<file path="src/rtl/pe_feeder_pkg.sv">
// PE feeder shared types: default conf, feeder config and FSM states.
// Imported by the feeder top and its stream channels.
package PECfg;

  localparam int CFG_AW = 10;
  localparam int CW = 16;

  typedef struct packed {
    logic [7:0] dw;
    logic [7:0] aw;
  } conf_t;

  localparam conf_t Conf = '{dw: 8'd16, aw: 8'(CFG_AW)};

  typedef struct packed {
    logic [3:0]        pch;
    logic [3:0]        r;
    logic [3:0]        pm;
    logic [5:0]        tw;
    logic [3:0]        u;
    logic              pix_reuse;
    logic [CFG_AW-1:0] in_base;
    logic [CFG_AW-1:0] wt_base;
  } feed_cfg_t;

  typedef logic [1:0] state_t;

  localparam state_t ST_IDLE = 2'd0;
  localparam state_t ST_RUN  = 2'd1;
  localparam state_t ST_DONE = 2'd2;

endpackage

</file>
<file path="src/rtl/pe_feeder_if.sv">
// One feeder stream: buffer-memory read port plus rdy/ack PE handshake.
// master = feeder side, slave = memory/PE side.
interface pe_feeder_if #(
  parameter int DW = 16,
  parameter int AW = 10
);

  logic          mreq;
  logic [AW-1:0] maddr;
  logic [DW-1:0] mdat;
  logic          rdy;
  logic          ack;
  logic [DW-1:0] dat;

  modport master (
    output mreq, maddr, rdy, dat,
    input  mdat, ack
  );

  modport slave (
    input  mreq, maddr, rdy, dat,
    output mdat, ack
  );

endinterface

</file>
<file path="src/rtl/pe_feed_chan.sv">
// One stream: linear address counter, read-in-flight tracking and a
// 2-entry skid buffer with bypass of the word arriving from memory.
module pe_feed_chan
  import PECfg::*;
#(
  parameter int DW = 16,
  parameter int AW = 10
) (
  input  logic          clk,
  input  logic          rst,
  input  logic          go,
  input  logic          run,
  input  logic [CW-1:0] n,
  input  logic [AW-1:0] base,
  pe_feeder_if.master   s,
  output logic          fin
);

  logic [DW-1:0] skid_q [2];
  logic          wp, rp, infl;
  logic [1:0]    occ, lvl;
  logic [CW-1:0] req_cnt, tx_cnt;
  logic [AW-1:0] addr;
  logic          pop, pull, push, room;

  // lvl counts the read in flight so the buffer can never overflow
  assign lvl  = occ + {1'b0, infl};
  assign pop  = s.rdy && s.ack;
  assign pull = pop && (occ != 2'd0);
  assign push = infl && !(pop && occ == 2'd0);
  assign room = (lvl < 2'd2) || (pop && lvl == 2'd2);

  assign s.rdy   = (occ != 2'd0) || infl;
  assign s.dat   = (occ != 2'd0) ? skid_q[rp] :
                   (infl ? s.mdat : '0);
  assign s.mreq  = run && (req_cnt != n) && room;
  assign s.maddr = addr;
  assign fin     = (tx_cnt + CW'(pop)) == n;

  always_ff @(posedge clk) begin
    if (rst) begin
      wp      <= 1'b0;
      rp      <= 1'b0;
      infl    <= 1'b0;
      occ     <= 2'd0;
      req_cnt <= '0;
      tx_cnt  <= '0;
      addr    <= '0;
    end else if (go) begin
      wp      <= 1'b0;
      rp      <= 1'b0;
      infl    <= 1'b0;
      occ     <= 2'd0;
      req_cnt <= '0;
      tx_cnt  <= '0;
      addr    <= base;
    end else begin
      infl <= s.mreq;
      occ  <= occ + {1'b0, push} - {1'b0, pull};
      if (s.mreq) begin
        req_cnt <= req_cnt + CW'(1);
        addr    <= addr + AW'(1);
      end
      if (push) wp <= ~wp;
      if (pull) rp <= ~rp;
      if (pop) tx_cnt <= tx_cnt + CW'(1);
    end
  end

  always_ff @(posedge clk) begin
    if (push) skid_q[wp] <= s.mdat;
  end

endmodule

</file>
<file path="src/rtl/pe_feeder.sv">
// PE feeder top: latches config on start, sizes both streams and runs
// the IDLE/RUN/DONE sequencer over two independent channels.
module pe_feeder
  import PECfg::*;
#(
  parameter int DW = 16,
  parameter int AW = CFG_AW
) (
  input  logic          i_clk,
  input  logic          i_rst,
  input  logic          i_start,
  input  feed_cfg_t     i_cfg,
  output logic          o_busy,
  output logic          o_done,
  output logic          o_in_mreq,
  output logic [AW-1:0] o_in_maddr,
  input  logic [DW-1:0] i_in_mdat,
  output logic          o_wt_mreq,
  output logic [AW-1:0] o_wt_maddr,
  input  logic [DW-1:0] i_wt_mdat,
  output logic          Input_rdy,
  input  logic          Input_ack,
  output logic [DW-1:0] Input_dat,
  output logic          Weight_rdy,
  input  logic          Weight_ack,
  output logic [DW-1:0] Weight_dat
);

  state_t        state;
  logic [CW-1:0] roww_c, nin_c, nwt_c;
  logic [CW-1:0] nin_q, nwt_q;
  logic          go, run, fin_in, fin_wt;

  pe_feeder_if #(.DW(DW), .AW(AW)) in_s ();
  pe_feeder_if #(.DW(DW), .AW(AW)) wt_s ();

  // a zero Tw or R empties the row regardless of the reuse formula
  always_comb begin
    roww_c = '0;
    if (i_cfg.tw != '0 && i_cfg.r != '0) begin
      if (i_cfg.pix_reuse)
        roww_c = CW'(i_cfg.tw) * CW'(i_cfg.u)
               + CW'(i_cfg.r) - CW'(1);
      else
        roww_c = CW'(i_cfg.tw) * CW'(i_cfg.r);
    end
    nin_c = CW'(i_cfg.pch) * roww_c;
    nwt_c = CW'(i_cfg.pch) * CW'(i_cfg.r)
          * CW'(i_cfg.pm);
  end

  assign go     = i_start && (state == ST_IDLE);
  assign run    = (state == ST_RUN);
  assign o_busy = run;
  assign o_done = (state == ST_DONE);

  always_ff @(posedge i_clk) begin
    if (i_rst) begin
      state <= ST_IDLE;
      nin_q <= '0;
      nwt_q <= '0;
    end else begin
      case (state)
        ST_IDLE: if (i_start) begin
          nin_q <= nin_c;
          nwt_q <= nwt_c;
          state <= (nin_c == '0 && nwt_c == '0) ?
                   ST_DONE : ST_RUN;
        end
        ST_RUN:  if (fin_in && fin_wt) state <= ST_DONE;
        default: state <= ST_IDLE;
      endcase
    end
  end

  assign in_s.mdat  = i_in_mdat;
  assign in_s.ack   = Input_ack;
  assign o_in_mreq  = in_s.mreq;
  assign o_in_maddr = in_s.maddr;
  assign Input_rdy  = in_s.rdy;
  assign Input_dat  = in_s.dat;

  assign wt_s.mdat  = i_wt_mdat;
  assign wt_s.ack   = Weight_ack;
  assign o_wt_mreq  = wt_s.mreq;
  assign o_wt_maddr = wt_s.maddr;
  assign Weight_rdy = wt_s.rdy;
  assign Weight_dat = wt_s.dat;

  pe_feed_chan #(.DW(DW), .AW(AW)) u_in (
    .clk  (i_clk),
    .rst  (i_rst),
    .go   (go),
    .run  (run),
    .n    (nin_q),
    .base (AW'(i_cfg.in_base)),
    .s    (in_s),
    .fin  (fin_in)
  );

  pe_feed_chan #(.DW(DW), .AW(AW)) u_wt (
    .clk  (i_clk),
    .rst  (i_rst),
    .go   (go),
    .run  (run),
    .n    (nwt_q),
    .base (AW'(i_cfg.wt_base)),
    .s    (wt_s),
    .fin  (fin_wt)
  );

endmodule

</file>
<file path="config.mk">
export PLATFORM = asap7
export DESIGN_NAME = pe_feeder
export DESIGN_NICKNAME = d
export VERILOG_FILES = /design/src/rtl/pe_feeder_pkg.sv /design/src/rtl/pe_feeder_if.sv /design/src/rtl/pe_feed_chan.sv /design/src/rtl/pe_feeder.sv
export SDC_FILE = /design/constraint.sdc
export NUM_CORES = 1
export LEC_CHECK = 0
export BUFFER_PORTS_ARGS = -buffer_cell BUFx2_ASAP7_75t_R
export CORE_MARGIN = 1.2
export CORE_UTILIZATION = 30
export CORNER = BC
export CTS_CLUSTER_DIAMETER = 8
export DETAILED_ROUTE_END_ITERATION = 7
export MAX_ROUTING_LAYER = M5
export SLEW_MARGIN = 20
export SYNTH_ARGS = -nofsm -noshare
export SYNTH_HDL_FRONTEND = slang
export SYNTH_SLANG_ARGS = --single-unit
</file>
<file path="constraint.sdc">
# times in ps, capacitances in fF
create_clock -name i_clk -period 1440 [get_ports i_clk]
set_input_delay 288 -clock i_clk [delete_from_list [all_inputs] [get_ports i_clk]]
set_output_delay 288 -clock i_clk [all_outputs]
set_load 5 [all_outputs]
</file>
==> summary.txt, run 1 <==
Clocking
  – Cts bufs inserted: 17
  – Clock Root Buffer: BUFx8
  – Clk Latency, worst-skew pair: 65 ps
  – Post-CTS Setup Bufs: 0
  – CTS H-tree lvls: 4
  – CTS tree: done
  – # resized after CTS: 0
  – CTS clk-pin slew, worst paths: 11 ps
  – CTS Sinks: 188
  – CTS max path bufs: 2
  – # hold bufs at CTS: 0

Floorplan
  – Die Y-Extent: 28.9 µm
  – Die Footprint: 834 µm²
  – Die width: 28.9 µm
  – I/O pin count: 138
  – Initial Util: 30.4%
  – Core area: 692 µm²
  – Row count: 97

Synth
  – Top cell type's share of synthesized area: 26.0%
  – Top cells by count, synth: DFFHQNx1 (188), INVx1 (183), AND2x2 (182)
  – Adder-Cell Fraction of Synth Area: 7.40%
  – Post-synth ARST share: 0%
  – Most frequent cell after synthesis: DFFHQNx1
  – Yosys cell types: 41
  – Syn Nets: 1882
  – Largest family of logic cells by synthesized area: simple AND/OR/NAND/NOR gates
  – Simple-gate area share of the yosys netlist: 27.4%
  – Sequential fraction of the synthesis area: 26.0%
  – Post-synthesis xor/xnor area fraction: 12.5%
  – Syn. warnings: 1
  – Post-Syn Instances: 1745
  – Avg Cell Area, Syn: 0.121 µm²
  – Seq cells post-synth: 188
  – Post-synth top area cell: DFFHQNx1
  – Compound-gate portion of the synthesized area: 19.3%
  – Synth area leaders: DFFHQNx1 (26%), XNOR2x2 (8.8%), AND2x2 (7.6%)
  – Mapped cell area: 210 µm²
  – Top FF cell, synth: DFFHQNx1

STA
  – Worst Tran Pin Value: 222 ps
  – Final Critical Period: 1040 ps
  – Final TNS setup: 0 ps
  – Fmax: 0.961 GHz
  – Post-route worst setup slack: 400 ps
  – Fin crit share: 72.2%
  – Slew HR: 30.5%
  – Clock Skews: 9.79 ps
  – RSZ-0062 raised after global routing: no
  – Smallest hold slack: 45.9 ps
  – Fin. Hold Viols: 0
  – Final setup fails: 0
  – Max-slew violation count: 0

Critical path
  – Arrival time at the worst endpoint: 1097 ps
  – Slowest CP cell: FAx1
  – Crit path top cell by count: FAx1
  – Worst r2r src: u_in.infl
  – CP required: 1497 ps
  – R2R setup slack: 1022 ps
  – Crit end category: flip-flop
  – Crit path launch type: input port
  – Reg2Reg Capture Point: u_in.req_cnt[14]
  – Slowest Stage Delay on Critical Path: 59 ps
  – Setup crit end: state[0]
  – Worst R2R Path Depth: 12
  – Critical path class: input port to flip-flop
  – CP startpoint: i_cfg[37]
  – CP Max Fanout: 19

Cells and area
  – Ant. Diodes: 0
  – Flip-flop and latch area: 54.8 µm²
  – Layout cell share with drive strength beyond 1: 39.0%
  – Fill count: 3167
  – Layout Area Growth over Synthesis: 9.32%
  – Post-layout util: 33.3%
  – Non-filler cells, final: 2058
  – # nets final: 1940
  – Post-route design area: 230 µm²
  – Multi-input logic area: 140 µm²

Power and ir drop
  – P per Cell Area: 4320 nW/µm²
  – VDD IR-drop max: 1800 µV
  – Leak: 156 nW
  – Total power: 993 µW

GRT
  – Vias in the first global route: 13592
  – GRT overflow: 0
  – Largest net degree at the start of global routing: 76
  – Total GRT Usage: 7.84%
  – First-pass GRT wire length: 6.74 mm

Routing
  – Vias per cell: 7.02
  – WL/cell: 2.04 µm
  – Post-Route WL: 4.20 mm
  – DR pass1 iterations: 4
  – Post-route ant nets: 0
  – Via count: 14442
  – Number of DRC markers in iteration 0: 330
  – Number of remaining DRC errors: 0

Placement
  – GP Congestion: 0.599
  – Placed cell area: 220 µm²
  – Input/output buffers: 137
  – Pre-CTS setup slack: 331 ps
  – Dpl cells: 2027
  – Final HPWL DP: 3.19 mm

Worst hold path
  – Worst Hold Class: flip-flop to flip-flop

Outcome
  – Status: finished clean

Job
  – Maxcap violations: 0
-- worst min path at each step --
stage	startpoint	slack, ps	cells after the start	to
after floorplan	u_in.tx_cnt[3]	44	2	u_in.tx_cnt[3]
after global placement	u_in.tx_cnt[3]	45	2	u_in.tx_cnt[3]
after detailed placement	u_in.tx_cnt[3]	46	2	u_in.tx_cnt[3]
after CTS	u_in.tx_cnt[3]	46	2	u_in.tx_cnt[3]
after global routing	u_in.tx_cnt[3]	49	2	u_in.tx_cnt[3]
final	u_in.tx_cnt[3]	46	2	u_in.tx_cnt[3]
-- report_power, final --
part           internal [mW]  switching (mW)  leakage (nW)
combinational          0.245           0.217           117
clock                  0.168          0.0916          8.86
sequential             0.249          0.0219          29.8
-- layout make-up --
cell class              instances  area share (%)
clock buffers                  25            3.51
clock inverters                 6           0.773
inverters                     183            3.48
multi-input cells            1273            60.9
flip-flops and latches        188            23.8
well taps                     243            3.08
repair buffers                140            4.45
-- cells by family after synthesis --
logic type / after synthesis
xor+xnor: 164
fa+ha+maj: 87
flops: 188
simple gates: 641
buf+inv: 284
compound gates: 381
-- metal layers --
| metal | GRT usage (%) | share of wire, % | wire, µm |
|---|---|---|---|
| M2 | 14.9 | 44 | 1840 |
| M3 | 11.9 | 48 | 2010 |
| M4 | 1.19 | 6.1 | 258 |
| M5 | 1.35 | 2.3 | 98 |
| M6 | - | 0 | 0 |
| M7 | - | 0 | 0 |
-- critical path: cells and delay by family --
| kind | cells | cell delay (ps) |
|---|---|---|
| buffers and inverters | 5 | 100 |
| AOI/OAI and AO/OA | 4 | 69 |
| and+or+nand+nor | 10 | 254 |
| adders and majority gates | 7 | 298 |
| xor gates and xnor gates | 3 | 83 |
-- sequential cells by signal, summed over array words and instances, names as in the netlist, 2 cells and up, named ones only --
register	flops
u_wt.skid_q	32
u_in.s.maddr	10
u_in.skid_q	32
nin_q	14
u_wt.req_cnt	16
u_wt.s.maddr	10
u_wt.occ	2
u_in.tx_cnt	16
u_wt.tx_cnt	16
u_in.occ	2
nwt_q	12
state	2
u_in.req_cnt	16
-- placed cells by master (no fill, tap or decap), types with 2 or more instances in the layout --
cell and count:
BUFx24 6, BUFx3 3, AO32x1 7, NOR3x1 2, BUFx2 139, AND5x1 3
AOI22x1 9, OR3x1 53, OAI21x1 26, AOI211x1 5, OA21x2 67, NAND3x1 2
INVx1 183, FAx1 57, AO221x1 4, DFFHQNx1 188, AO22x1 7, AND3x1 101
XNOR2x1 2, AND2x2 182, OA211x2 47, OA31x2 5, XOR2x2 46, AOI221x1 6
AOI21x1 8, NAND2x1 106, MAJx2 30, XNOR2x2 116, AND3x2 2, OR2x2 33
OA222x2 4, OR4x1 21, BUFx16f 16, NOR2x1 98, CKINVDCx5p33 3, AO21x1 181
OR5x1 18, AND4x1 20
(Power assumes the default switching activity.)
==> run 2: changes to the inputs <==
- clock period: 1440 -> 1050 ps (I/O delays scaled with it)
==> run 2 against run 1 <==
  * Hold slack improved by 0.74 ps
  * Combinational power up 37%
  * First-iteration DRC count is 7.9% lower
  * Die area unchanged
  * Total power up 31%
  * Setup slack got worse by 300 ps
  * Clock-buffer cell count is 2 lower
  * Via count barely moved
  * Flip-flop and latch count unchanged
  * Register-to-register slack lost 390 ps
  * Critical endpoint unchanged
  * Largest cell class unchanged
==> summary.txt, run 2 (same netlist as run 1, synthesis figures left out) <==
Critical path
  – Critical path class: input port to flip-flop
  – Crit path top cell by count: FAx1
  – Slowest Stage Delay on Critical Path: 72 ps
  – CP required: 1104 ps
  – Crit end category: flip-flop
  – Arrival time at the worst endpoint: 1006 ps
  – CP Max Fanout: 15
  – R2R setup slack: 632 ps
  – Worst R2R Path Depth: 12
  – Crit path launch type: input port
  – Slowest CP cell: FAx1

STA
  – Fin. Hold Viols: 0
  – Final setup fails: 0
  – RSZ-0062 raised after global routing: no
  – Fin crit share: 90.7%
  – Final Critical Period: 952 ps
  – Slew HR: 30.8%
  – Clock Skews: 5.60 ps
  – Max-slew violation count: 0
  – Fmax: 1.05 GHz
  – Final TNS setup: 0 ps
  – Worst Tran Pin Value: 221 ps

Power and ir drop
  – P per Cell Area: 5710 nW/µm²
  – VDD IR-drop max: 2030 µV
  – Total power: 1.30 mW
  – Leak: 154 nW

Floorplan
  – Die Y-Extent: 28.9 µm
  – Initial Util: 30.4%
  – I/O pin count: 138
  – Row count: 97
  – Core area: 692 µm²
  – Die Footprint: 834 µm²
  – Die width: 28.9 µm

Clocking
  – CTS Sinks: 188
  – CTS H-tree lvls: 4
  – CTS max path bufs: 2
  – CTS tree: done
  – # resized after CTS: 0
  – Post-CTS Setup Bufs: 0
  – Clk Latency, worst-skew pair: 61 ps
  – Cts bufs inserted: 17
  – Clock Root Buffer: BUFx8
  – # hold bufs at CTS: 0
  – CTS clk-pin slew, worst paths: 11 ps

Routing
  – WL M2: 1.82 mm
  – M4 wire len: 250 µm
  – Vias per cell: 7.00
  – Number of remaining DRC errors: 0
  – Via count: 14448
  – WL/cell: 2.02 µm
  – DR pass1 iterations: 4
  – Post-Route WL: 4.17 mm
  – Wire length on M3: 2.00 mm
  – Post-route ant nets: 0
  – Number of DRC markers in iteration 0: 304

Cells and area
  – Layout Area Growth over Synthesis: 8.49%
  – Layout cell share with drive strength beyond 1: 39.1%
  – Most common cell after layout, fill and taps aside: DFFHQNx1
  – # nets final: 1945
  – Fill count: 3233
  – Most frequent cells in the layout: DFFHQNx1 (188), INVx1 (183), AND2x2 (182)
  – Multi-input logic area: 140 µm²
  – Biggest regs: u_in.skid_q: 32 flops, u_wt.skid_q: 32 flops
  – Ant. Diodes: 0
  – Flip-flop and latch area: 54.8 µm²
  – Post-layout util: 33.0%

GRT
  – GRT overflow: 0
  – First-pass GRT wire length: 6.72 mm
  – Vias in the first global route: 13448
  – Largest net degree at the start of global routing: 76
  – Total GRT Usage: 7.81%

Placement
  – Input/output buffers: 137
  – GP Congestion: 0.590
  – Final HPWL DP: 3.20 mm

Job
  – Maxcap violations: 0

Worst hold path
  – Hold Path Cell Cnt: 2
  – Worst Hold Class: flip-flop to flip-flop

Outcome
  – Status: finished clean
[run 2: cell count changes in the layout (fill, tap and decap cells not counted), sizes merged]
cell | before | now
BUF | 165 | 168
INV | 184 | 189
CKINVDC | 5 | 2
[run 2: area by class of cell]
class	instances	area share, %
sequential	188	24.0
clock inverter	8	0.575
inverter	183	3.51
tap	243	3.10
timing repair buffer	145	4.71
multi-input combinational	1273	61.3
clock buffer	23	2.76
[run 2: where the power goes]
part           internal (mW)  switching (mW)
Clock                  0.177           0.121
Sequential             0.342          0.0300
Combinational          0.337           0.298
[run 2: critical path: cells and delay by family]
| family | cells | cell delay (ps) |
|---|---|---|
| AOI/OAI and AO/OA | 6 | 135 |
| and+or+nand+nor | 11 | 272 |
| adders and majority gates | 5 | 270 |
| buffers and inverters | 4 | 68 |
| xor gates and xnor gates | 2 | 45 |
[run 2: through the flow]
stage / worst slack (ps) / instances / cell area [µm²] / hold slack (ps)
detailed placement: 32.0 / 2032 / 221 / 46.1
global route: 66.9 / 2063 / 228 / 48.4
global placement: 40.9 / 2032 / 221 / 45.5
CTS: 100 / 2063 / 228 / 46.6
floorplan: 74.6 / 1745 / 210 / 44.4
finish: 97.8 / 2063 / 228 / 46.6
[run 2: routing by layer]
layer / part of all wire, % / GRT usage [%] / up-vias
M7: 0 / - / -
M5: 2.2 / 1.18 / 0
M2: 44 / 14.8 / 8035
M3: 48 / 11.9 / 517
M1: - / - / 5814
M4: 6.0 / 1.31 / 82
M6: 0 / - / 0
[run 2: final timing paths]
kind / from / to
setup / recovery: i_cfg[23] / state[0]
hold / removal: u_in.tx_cnt[3] / u_in.tx_cnt[3]
setup reg to reg: u_in.infl / u_in.req_cnt[14]
hold reg to reg: u_in.tx_cnt[3] / u_in.tx_cnt[3]
